[src/rtl/gpio_pkg.sv]
// gpio_pkg: shared GPIO sizing defaults and interrupt edge-mode encoding
package gpio_pkg;
  localparam int GPIO_WIDTH = 16;
  localparam int GPIO_DB_W = 8;
  localparam int GPIO_SYNC_STAGES = 2;
  typedef enum logic [1:0] {
    EDGE_NONE = 2'b00,
    EDGE_RISE = 2'b01,
    EDGE_FALL = 2'b10,
    EDGE_BOTH = 2'b11
  } edge_mode_e;
  function automatic logic edge_hit(input edge_mode_e mode, input logic rise, input logic fall);
    return (mode[0] & rise) | (mode[1] & fall);
  endfunction
endpackage

[src/rtl/gpio_in_filter.sv]
// gpio_in_filter: per-pin synchroniser, debounce filter and edge event generation
module gpio_in_filter
  import gpio_pkg::*;
#(
  parameter int DB_W = GPIO_DB_W,
  parameter int SYNC_STAGES = GPIO_SYNC_STAGES
) (
  input  logic            clk,
  input  logic            rst,
  input  logic            din,
  input  logic            db_en,
  input  logic [DB_W-1:0] db_len,
  output logic            level,
  output logic            rise,
  output logic            fall
);
  logic [SYNC_STAGES-1:0] sy;
  logic [DB_W-1:0] cnt;
  logic sync;
  logic upd;
  assign sync = sy[SYNC_STAGES-1];
  always_comb begin
    upd = (sync != level) && (!db_en || cnt >= db_len);
    rise = upd & sync;
    fall = upd & ~sync;
  end
  always_ff @(posedge clk) begin
    if (rst) begin
      sy <= '0;
      cnt <= '0;
      level <= 1'b0;
    end else begin
      sy <= {sy[SYNC_STAGES-2:0], din};
      level <= upd ? sync : level;
      cnt <= (upd || !db_en || sync == level) ? '0 : (&cnt ? cnt : cnt + 1'b1);
    end
  end
endmodule

[src/rtl/gpio_in_cond.sv]
// gpio_in_cond: GPIO input conditioning with edge-triggered interrupt pending bits
module gpio_in_cond
  import gpio_pkg::*;
#(
  parameter int WIDTH = GPIO_WIDTH,
  parameter int DB_W = GPIO_DB_W,
  parameter int SYNC_STAGES = GPIO_SYNC_STAGES
) (
  input  logic             clk,
  input  logic             rst,
  input  logic [WIDTH-1:0] gpio_in,
  input  logic [WIDTH-1:0] r_db_en,
  input  logic [DB_W-1:0]  r_db_len,
  input  logic [WIDTH-1:0] r_int_en,
  input  logic [WIDTH-1:0] r_int_rise,
  input  logic [WIDTH-1:0] r_int_fall,
  input  logic [WIDTH-1:0] int_clr,
  output logic [WIDTH-1:0] gpio_val,
  output logic [WIDTH-1:0] int_pend,
  output logic             irq
);
  logic [WIDTH-1:0] rise;
  logic [WIDTH-1:0] fall;
  logic [WIDTH-1:0] set;
  for (genvar i = 0; i < WIDTH; i++) begin : g_pin
    gpio_in_filter #(
      .DB_W(DB_W),
      .SYNC_STAGES(SYNC_STAGES)
    ) u_filter (
      .clk(clk),
      .rst(rst),
      .din(gpio_in[i]),
      .db_en(r_db_en[i]),
      .db_len(r_db_len),
      .level(gpio_val[i]),
      .rise(rise[i]),
      .fall(fall[i])
    );
    assign set[i] = r_int_en[i] & edge_hit(edge_mode_e'({r_int_fall[i], r_int_rise[i]}), rise[i], fall[i]);
  end
  always_ff @(posedge clk) begin
    int_pend <= rst ? '0 : set | (int_pend & ~int_clr);
  end
  assign irq = |int_pend;
endmodule

[config.mk]
export PLATFORM = ihp-sg13g2
export DESIGN_NAME = gpio_in_cond
export DESIGN_NICKNAME = d
export VERILOG_FILES = /design/src/rtl/gpio_pkg.sv /design/src/rtl/gpio_in_filter.sv /design/src/rtl/gpio_in_cond.sv
export SDC_FILE = /design/constraint.sdc
export NUM_CORES = 1
export LEC_CHECK = 0
export ABC_AREA = 1
export BUFFER_PORTS_ARGS = -buffer_cell sg13g2_buf_2
export CORE_UTILIZATION = 40
export DETAILED_ROUTE_END_ITERATION = 7
export PLACE_DENSITY = 0.63
export SYNTH_ARGS = -nofsm -noshare
export SYNTH_HDL_FRONTEND = slang
export SYNTH_SLANG_ARGS = --single-unit
[constraint.sdc]
create_clock -name clk -period 3 [get_ports clk]
set_clock_uncertainty 0.05 [all_clocks]
set_input_delay 0.3 -clock clk [delete_from_list [all_inputs] [get_ports clk]]
set_output_delay 0.3 -clock clk [all_outputs]
set_load 0.02 [all_outputs]
==> results of run 1 <==
cell families (layout without fill, tap and decap cells):
kind of cell,after synthesis,in the layout,share of synthesized area (%)
AOI/OAI and AO/OA,257,257,12.96
xor gates and xnor gates,80,80,6.046
buffers and inverters,243,425,8.890
DFF,192,192,48.97
other,1,192,0.03779
and+or+nand+nor,518,518,23.09
stage by stage:
stage | utilization, % | instances
3_5_place_dp | 45.51 | 1600
6_report | 49.22 | 1664
5_1_grt | 49.22 | 1664
2_1_floorplan | - | 1482
3_3_place_gp | 45.51 | 1600
4_1_cts | 48.98 | 1657
Yosys cell counts, drive strengths merged (21+ instances only):
| master | count |
|---|---|
| dfrbpq | 192 |
| inv | 184 |
| nand2 | 181 |
| nor2 | 165 |
| a21oi | 118 |
| a22oi | 86 |
| xnor2 | 69 |
| buf | 59 |
| nor3 | 54 |
| o21ai | 52 |
| nor2b | 45 |
| nand2b | 26 |
| nand4 | 22 |
| nand3 | 21 |
path summary, 6_finish.rpt:
check | from | cells past startpoint | to | slack [ns]
min | gpio_in[8] | 2 | g_pin[8].u_filter.sy[0]$_SDFF_PP0_ | 0.05
min reg2reg | g_pin[10].u_filter.sy[0]$_SDFF_PP0_ | 1 | g_pin[10].u_filter.sy[1]$_SDFF_PP0_ | 0.21
max reg2reg | g_pin[7].u_filter.cnt[2]$_SDFFE_PP0N_ | 9 | g_pin[7].u_filter.cnt[3]$_SDFFE_PP0N_ | 1.49
max | r_db_len[1] | 11 | g_pin[7].u_filter.cnt[3]$_SDFFE_PP0N_ | 1.27
final cells by class:
type,count,area [sq um]
flip-flops and latches,192,9406
tie cells,192,1393
fillers,2763,23950
multi-input cells,855,8089
inverters,184,1040
repair buffers,192,1780
clock buffers,49,1504
power by group:
group / internal (W) / switching, W / total, W
sequential: 0.00351 / 0.0000229 / 0.00354
combinational: 0.000119 / 0.000185 / 0.000304
clock: 0.00158 / 0.000798 / 0.00238
flip-flops by register name, indices dropped and copies added, names as in the netlist:
name / count
g_pin.u_filter.cnt: 128
g_pin.u_filter.level: 16
g_pin.u_filter.sy: 32
int_pend: 16
what timing repair did:
item | in CTS | in global routing
endpoints found under the setup margin | 0 | 0
hold buffers | 8 | 7
endpoints found under the hold margin | 8 | 7
layer usage:
metal   vias up  part of all wire, %
Metal2     3920                   55
Metal3      147                   43
Metal5        -                    0
Metal1     4897                    -
Metal4        0                  2.0
worst reg2reg max path, stage delays in order (launching register included):
cell	delay [ns]
dfrbpq_1	0.19
inv_1	0.09
o21ai_1	0.09
o21ai_1	0.11
nand2_1	0.07
nand2_1	0.04
nand2_1	0.06
nand2_1	0.10
nand4_1	0.40
nor3_1	0.16
==> impl_metrics.toml, run 1 <==
[power_and_ir_drop]
total_power_w = 0.006222
powerDensity_nw_per_um2 = 268.0
ir_drop_mv = 12.68
power.leakage_nw = 1607

[clocking]
cts_sinks = 192
clk_latency_ns = 0.37
cts_tree = "done"
cts_max_level = 5
clk_pin_slew_ns = 0.03
cts-resized-gates = 0
ctsRootBufferMaster = "buf_8"
cts_setup_buffers = 0
cts_buffer_depth = 3
cts-buffers-inserted = 49

[cells_and_area]
final_cell_mix = "dfrbpq_1, tiehi, inv_1"
num_antenna_cells = 0
areaGrowthSynthToFinish_pct = 20.84
fin_area_sq_um = 23210
drive_gt1_share_pct = 17.61
nets = 1772

[sta]
finalCriticalPeriod_ns = 1.735
whs_ns = 0.04869
tns_ns = 0
rsz0062_at_grt = "false"
timing.final.ws_setup_ns = 1.265
max_clock_freq_mhz = 576.5
hold_viol_final = 0
max_slew.worst_pin.slew_ns = 0.4793
final-max-slew-violation-count = 0
finalSetupViolCount = 0
drv_fanout = 1
min_period_over_period_pct = 57.82
slew_headroom_pct = 80.88

[critical_path]
startpoint_type = "input port"
critical_path_arrival_ns = 1.91
cp_slowest_cell = "nand4_1"
slowest_delay_ns = 0.40
path_buf_inv = 3
crit_type = "in -> reg"
path_delay_family = "simple AND/OR/NAND/NOR gates"
crit_path_max_fanout = 8
critical_path.cell_chain = "buf_2 -> buf_1 -> buf_1 -> a22oi_1 -> o21ai_1 -> nand2_1 -> nand2_1 -> nand2_1 -> nand2_1 -> nand4_1 -> nor3_1"
cp.required_ns = 3.17
path_common_cell = "nand2_1"
endpoint_kind = "flip-flop"

[placed_design]
port_buffers = 138
dp_slack_ns = 0.8991
dpl_cell_area_sq_um = 21460
dp_hpwl_mm = 31.09
gp_congestion = 0.5765

[drt]
dr_total_vias = 8964
via_per_inst = 5.387
drc_errors = 0
drtIter0Drc = 475
drt_first_pass_iters = 5
drtAntennaViolNets = 0
drt-total-wl_mm = 39.78
wl_metal3_mm = 17.17
route.detailed.wl_per_inst_um = 23.91
wl_metal2_mm = 21.82
wl_metal4_um = 795

[global_route]
use_metal2_pct = 20.39
grt_max_degree = 17
use_metal3_pct = 12.76
grt_pass1_wl_mm = 60.83
grt_pass1_vias = 8966
grtUsageTotal_pct = 8.095
metal4_usage_pct = 0
busiest_layer = "Metal2"
antenna_found_initial = 0
gr-total-overflow = 0

[die]
tap_cells = 0
die_height_um = 254.1
initial_utilization_pct = 40.73
num_rows = 57
io_pins = 139
core-area_sq_um = 47160
dieArea_sq_um = 64590
die_x_um = 254.1

[synthesis]
syn_avg_cell_area_sq_um = 14.88
synth_cells = 1291
synthDistinctLibCells = 25
ys_seq_area_share_pct = 48.97
netlist.area_leader.share_pct = 48.97
ys.flop_type = "dfrbpq_1"
netlist_area_sq_um = 19210
yosys_warnings = 1
synth_seq_cells = 192
synth_top_area_cell = "dfrbpq_1"
synthTopCellsByArea = "dfrbpq_1, a21oi_1, xnor2_1"

[min_path]
holdCritPathClass = "in -> reg"

[flow_run]
maxCapViolCount = 0

[outcome]
status = "finished, violations left"
failed_checks = "max-fanout violations"
Power figures use the tool's default switching activity.
==> run 2: changes to the inputs <==
--- a/config.mk
+++ b/config.mk
@@ -5,7 +5,7 @@
 export SDC_FILE = /design/constraint.sdc
 export NUM_CORES = 1
 export LEC_CHECK = 0
-export ABC_AREA = 1
+export ABC_AREA = 0
 export BUFFER_PORTS_ARGS = -buffer_cell sg13g2_buf_2
 export CORE_UTILIZATION = 40
 export DETAILED_ROUTE_END_ITERATION = 7
==> constraint.sdc (replaced) <==
create_clock -name clk -period 1.65 [get_ports clk]
set_clock_uncertainty 0.05 [all_clocks]
set_input_delay 0.165 -clock clk [delete_from_list [all_inputs] [get_ports clk]]
set_output_delay 0.165 -clock clk [all_outputs]
set_load 0.02 [all_outputs]
==> impl_metrics.toml, run 2 <==
[outcome]
status = "finished, violations left"
failed_checks = "max-fanout violations"

[clocking]
cts_buffer_depth = 3
cts_max_level = 5
clk_latency_ns = 0.38
clk_pin_slew_ns = 0.03
ctsRootBufferMaster = "buf_8"
cts_sinks = 192
cts-buffers-inserted = 49
cts_tree = "done"
cts_setup_buffers = 0

[min_path]
hp-start = "r_int_en[3]"
holdCritPathClass = "in -> reg"
hold_depth = 4
hold_end = "int_pend[3]$_SDFF_PP0_"

[synthesis]
netlist.area_leader.share_pct = 43.16
synth_seq_cells = 192
yosys.cell_count.top_type = "dfrbpq_1"
synthDistinctLibCells = 36
syn_avg_cell_area_sq_um = 15.01
netlist_area_sq_um = 21790
synth_cells = 1452
ys.flop_type = "dfrbpq_1"
synthTopCellsByArea = "dfrbpq_1, nor2b_1, nor3_1"
ys_seq_area_share_pct = 43.16
synth_common_cells = "dfrbpq_1, nor2b_1, inv_1"
yosys_warnings = 1
synth_top_area_cell = "dfrbpq_1"

[placed_design]
gp_congestion = 0.5533
dp_hpwl_mm = 35.29
port_buffers = 138

[sta]
finalSetupViolCount = 0
max_clock_freq_mhz = 619.7
slew_headroom_pct = 83.45
max_slew.worst_pin.slew_ns = 0.4150
min_period_over_period_pct = 97.79
drv_fanout = 1
hold_viol_final = 0
finalCriticalPeriod_ns = 1.614
final-max-slew-violation-count = 0
rsz0062_at_grt = "true"
whs_ns = 0.03744

[cells_and_area]
final-seq-area_sq_um = 9406
drive_gt1_share_pct = 14.66
reg_top3 = "g_pin.u_filter.cnt (128), g_pin.u_filter.sy (32)"
nets = 1923
final_core_util_pct = 48.19
multiInputGateArea_sq_um = 10340
num_antenna_cells = 0
n_fill_cell = 3191
final_cell_mix = "dfrbpq_1, tiehi, nor2b_1"
regMostFlops = "g_pin.u_filter.cnt"
areaGrowthSynthToFinish_pct = 18.70
largest_reg_flops = 128

[critical_path]
r2r-start = "g_pin[14].u_filter.cnt[1]$_SDFFE_PP0N_"
startpoint_type = "flip-flop"
endpoint_kind = "flip-flop"
r2r_cells = 7
crit_type = "reg -> reg"
r2r_slack_ns = 0.04
critical_path_arrival_ns = 1.82
cp.required_ns = 1.86
crit_path_max_fanout = 7
worstReg2RegEnd = "int_pend[14]$_SDFF_PP0_"

[power_and_ir_drop]
ir_drop_mv = 11.53
power.leakage_nw = 1859
powerDensity_nw_per_um2 = 439.4

[die]
die_x_um = 268.4
initial_utilization_pct = 40.60
num_rows = 61
core-area_sq_um = 53680
io_pins = 139
tap_cells = 0
dieArea_sq_um = 72050
die_height_um = 268.4

[drt]
drc_errors = 0
drt-total-wl_mm = 45.06
via_per_inst = 5.864
route.detailed.wl_per_inst_um = 24.83
wl_metal2_mm = 24.23
drtIter0Drc = 652
drt_first_pass_iters = 5
wl_metal3_mm = 19.16
wl_metal4_mm = 1.633
dr_total_vias = 10640
drtAntennaViolNets = 0

[global_route]
grt_max_degree = 17
busiest_layer = "Metal2"
grt_pass1_wl_mm = 70.37
gr-total-overflow = 0
antenna_found_initial = 0
metal4_usage_pct = 0.06557
grtUsageTotal_pct = 8.191
use_metal2_pct = 20.77
use_metal3_pct = 12.74
grt_pass1_vias = 10610

[flow_run]
maxCapViolCount = 0
## run 2: power by group
part           internal, W  switching (W)
logic             0.000289       0.000322
clock network      0.00288        0.00149
registers          0.00636      0.0000279
total              0.00953        0.00184
## run 2: how the worst max path moves through the flow
| stage | start | end | slack [ns] | cells past startpoint |
|---|---|---|---|---|
| 2_1_floorplan | g_pin[14].u_filter.cnt[1]$_SDFFE_PP0N_ | g_pin[14].u_filter.level$_SDFFE_PP0P_ | 0.54 | 7 |
| 4_1_cts | g_pin[14].u_filter.cnt[1]$_SDFFE_PP0N_ | int_pend[14]$_SDFF_PP0_ | 0.03 | 7 |
| 5_1_grt | g_pin[14].u_filter.cnt[1]$_SDFFE_PP0N_ | int_pend[14]$_SDFF_PP0_ | -0.002 | 7 |
| 6_report | g_pin[14].u_filter.cnt[1]$_SDFFE_PP0N_ | int_pend[14]$_SDFF_PP0_ | 0.04 | 7 |
| 3_3_place_gp | r_db_len[6] | g_pin[2].u_filter.level$_SDFFE_PP0P_ | 0.23 | 8 |
| 3_5_place_dp | r_db_len[5] | g_pin[3].u_filter.cnt[2]$_SDFFE_PP0N_ | 0.19 | 9 |
## run 2: what timing repair did
item                       CTS  global route
setup endpoints to repair    0             2
hold buffers                47             0
hold endpoints to repair    32             0
gates resized for setup      0             2
## run 2: per-stage QoR
stage                     std cells  worst slack [ns]  total power, W   TNS (ns)  area, sq um
after floorplan                1643            0.5358        0.006819          0        23180
after global placement         1719            0.2317        0.006997          0        23590
after detailed placement       1719            0.1882        0.007004          0        23590
after CTS                      1815           0.02565         0.01143          0        25860
after global routing           1815         -0.002125         0.01168  -0.002125        25870
final                          1815           0.03640         0.01137          0        25870
## run 2: critical path: stages, from the launching register on
cell	delay [ns]
dfrbpq_1	0.24
nand2b_1	0.12
a221oi_1	0.15
o21ai_1	0.09
a221oi_1	0.20
buf_2	0.19
o21ai_1	0.08
dlygate4sd3_1	0.38
## run 2: logic make-up (layout without fill, tap and decap cells)
family	Yosys count	in the layout	share of synthesized area, %
muxes	16	16	1.332
other	1	192	0.03330
xor gates and xnor gates	28	28	1.865
and+or+nand+nor	705	705	31.51
AOI/OAI and AO/OA	269	269	12.66
buffers and inverters	241	413	9.433
DFF	192	192	43.16
## run 2: layout make-up
| type | count | share of cell area (%) |
|---|---|---|
| multi-input combinational | 1018 | 39.96 |
| sequential | 192 | 36.36 |
| timing repair buffer | 254 | 10.11 |
| clock buffer | 49 | 5.814 |
| tie | 192 | 5.386 |
| inverter | 110 | 2.371 |
## run 2: per-layer routing
metal,vias up,share of wire (%)
Metal4,5,3.6
Metal1,5620,-
Metal3,260,43
Metal5,-,0.093
Metal2,4759,54
==> run 3: changes to the inputs <==
--- a/config.mk
+++ b/config.mk
@@ -7,9 +7,9 @@
 export LEC_CHECK = 0
 export ABC_AREA = 0
 export BUFFER_PORTS_ARGS = -buffer_cell sg13g2_buf_2
-export CORE_UTILIZATION = 40
+export CORE_UTILIZATION = 60
 export DETAILED_ROUTE_END_ITERATION = 7
-export PLACE_DENSITY = 0.63
+export PLACE_DENSITY = 0.87
 export SYNTH_ARGS = -nofsm -noshare
 export SYNTH_HDL_FRONTEND = slang
 export SYNTH_SLANG_ARGS = --single-unit
==> impl_metrics.toml, run 3 (synthesized netlist as in run 2, its figures left out) <==
[die]
initial_utilization_pct = 60.67
num_rows = 50
core-area_sq_um = 35930
die_x_um = 225.6
tap_cells = 0
die_height_um = 225.6
dieArea_sq_um = 50890
io_pins = 139

[placed_design]
dp_slack_ns = 0.1808
dp_hpwl_mm = 33.32
gp_congestion = 0.5537
port_buffers = 138

[cells_and_area]
nets = 1923
num_antenna_cells = 0
multiInputGateArea_sq_um = 10370
reg_top3 = "g_pin.u_filter.cnt (128), g_pin.u_filter.sy (32)"
areaGrowthSynthToFinish_pct = 18.52
regMostFlops = "g_pin.u_filter.cnt"
drive_gt1_share_pct = 14.33
final_core_util_pct = 71.90
final-seq-area_sq_um = 9406
final_cell_mix = "dfrbpq_1, tiehi, nor2b_1"
largest_reg_flops = 128
n_fill_cell = 1624

[outcome]
failed_checks = "max-fanout violations"
status = "finished, violations left"

[clocking]
ctsRootBufferMaster = "buf_8"
cts_sinks = 192
cts_setup_buffers = 0
cts_buffer_depth = 3
cts_max_level = 5
cts-buffers-inserted = 49
cts_tree = "done"
clk_pin_slew_ns = 0.03
clk_latency_ns = 0.37

[sta]
min_period_over_period_pct = 90.64
rsz0062_at_grt = "false"
final-max-slew-violation-count = 0
finalSetupViolCount = 0
max_slew.worst_pin.slew_ns = 0.4363
finalCriticalPeriod_ns = 1.496
drv_fanout = 1
tns_ns = 0
hold_viol_final = 0
slew_headroom_pct = 82.60
timing.final.ws_setup_ns = 0.1545
max_clock_freq_mhz = 668.7

[min_path]
holdCritPathClass = "in -> reg"

[critical_path]
slowest_delay_ns = 0.37
critical_path.cell_chain = "nand2b_1 -> and3_1 -> a221oi_1 -> o21ai_1 -> a21o_1 -> dlygate4sd3_1"
crit_type = "reg -> reg"
critical_path_arrival_ns = 1.70
path_delay_family = "compound AO/OA/AOI/OAI gates"
startpoint_type = "flip-flop"
cp.required_ns = 1.85
path_buf_inv = 1
endpoint_kind = "flip-flop"
crit_path_max_fanout = 5
cp_slowest_cell = "dlygate4sd3_1"

[drt]
drtIter0Drc = 851
wl_metal4_mm = 3.484
drc_errors = 0
drt-total-wl_mm = 45.53
wl_metal2_mm = 24.47
drtAntennaViolNets = 0
drt_first_pass_iters = 5
via_per_inst = 6.167
route.detailed.wl_per_inst_um = 25.08
wl_metal3_mm = 17.54
dr_total_vias = 11190

[power_and_ir_drop]
powerDensity_nw_per_um2 = 438.3
ir_drop_mv = 13.07
power.leakage_nw = 785.1

[global_route]
gr-total-overflow = 0
grt_max_degree = 17
grt_pass1_vias = 10690
grtUsageTotal_pct = 11.68
antenna_found_initial = 0
grt_pass1_wl_mm = 70.70

[flow_run]
maxCapViolCount = 0
-- run 3: timing repair --
action | in CTS | in global routing
hold buffers | 45 | 1
resized for setup | 1 | 3
setup endpoints to repair | 1 | 1
pin swaps | 0 | 0
hold endpoints to repair | 32 | 1
-- run 3: through the flow --
stage               instances  area (sq um)  hold WS [ns]  total power (W)
floorplan                1643         23180        0.1964         0.006819
global placement         1720         23530        0.1979         0.006972
detailed placement       1720         23530        0.1993         0.006986
CTS                      1814         25780      0.003955          0.01134
global route             1815         25830      0.007337          0.01163
finish                   1815         25830       0.02609          0.01132
-- run 3: final cells by class --
class	count	share of cell area, %
clock buffer	49	5.823
tie	192	5.394
sequential	192	36.41
inverter	110	2.374
timing repair buffer	254	9.855
multi-input combinational	1018	40.14
-- run 3: worst paths after layout --
check                                         start                             endpoint  slack (ns)  cells after the start
max          g_pin[12].u_filter.cnt[2]$_SDFFE_PP0N_              int_pend[12]$_SDFF_PP0_        0.15                      6
min                                     r_int_en[8]               int_pend[8]$_SDFF_PP0_        0.03                      4
min reg2reg     g_pin[12].u_filter.sy[0]$_SDFF_PP0_  g_pin[12].u_filter.sy[1]$_SDFF_PP0_        0.20                      1
max reg2reg  g_pin[12].u_filter.cnt[2]$_SDFFE_PP0N_              int_pend[12]$_SDFF_PP0_        0.15                      6
-- run 3: power breakdown --
group | switching, W | internal (W)
clock network | 0.00144 | 0.00288
registers | 0.0000279 | 0.00636
logic | 0.000331 | 0.000285
total | 0.00179 | 0.00953
-- run 3: worst reg2reg max path, stage by stage, from the launching register on --
cell and delay, ns:
dfrbpq_1 0.22, nand2b_1 0.09, and3_1 0.10, a221oi_1 0.23
o21ai_1 0.19, a21o_1 0.14, dlygate4sd3_1 0.37
-- run 3: per-layer routing --
layer / global-route usage (%) / part of all wire (%) / up-vias
Metal1: - / - / 5620
Metal4: 0.7237 / 7.7 / 9
Metal2: 31.47 / 54 / 5039
Metal3: 16.27 / 39 / 526
Metal5: 0 / 0.064 / -
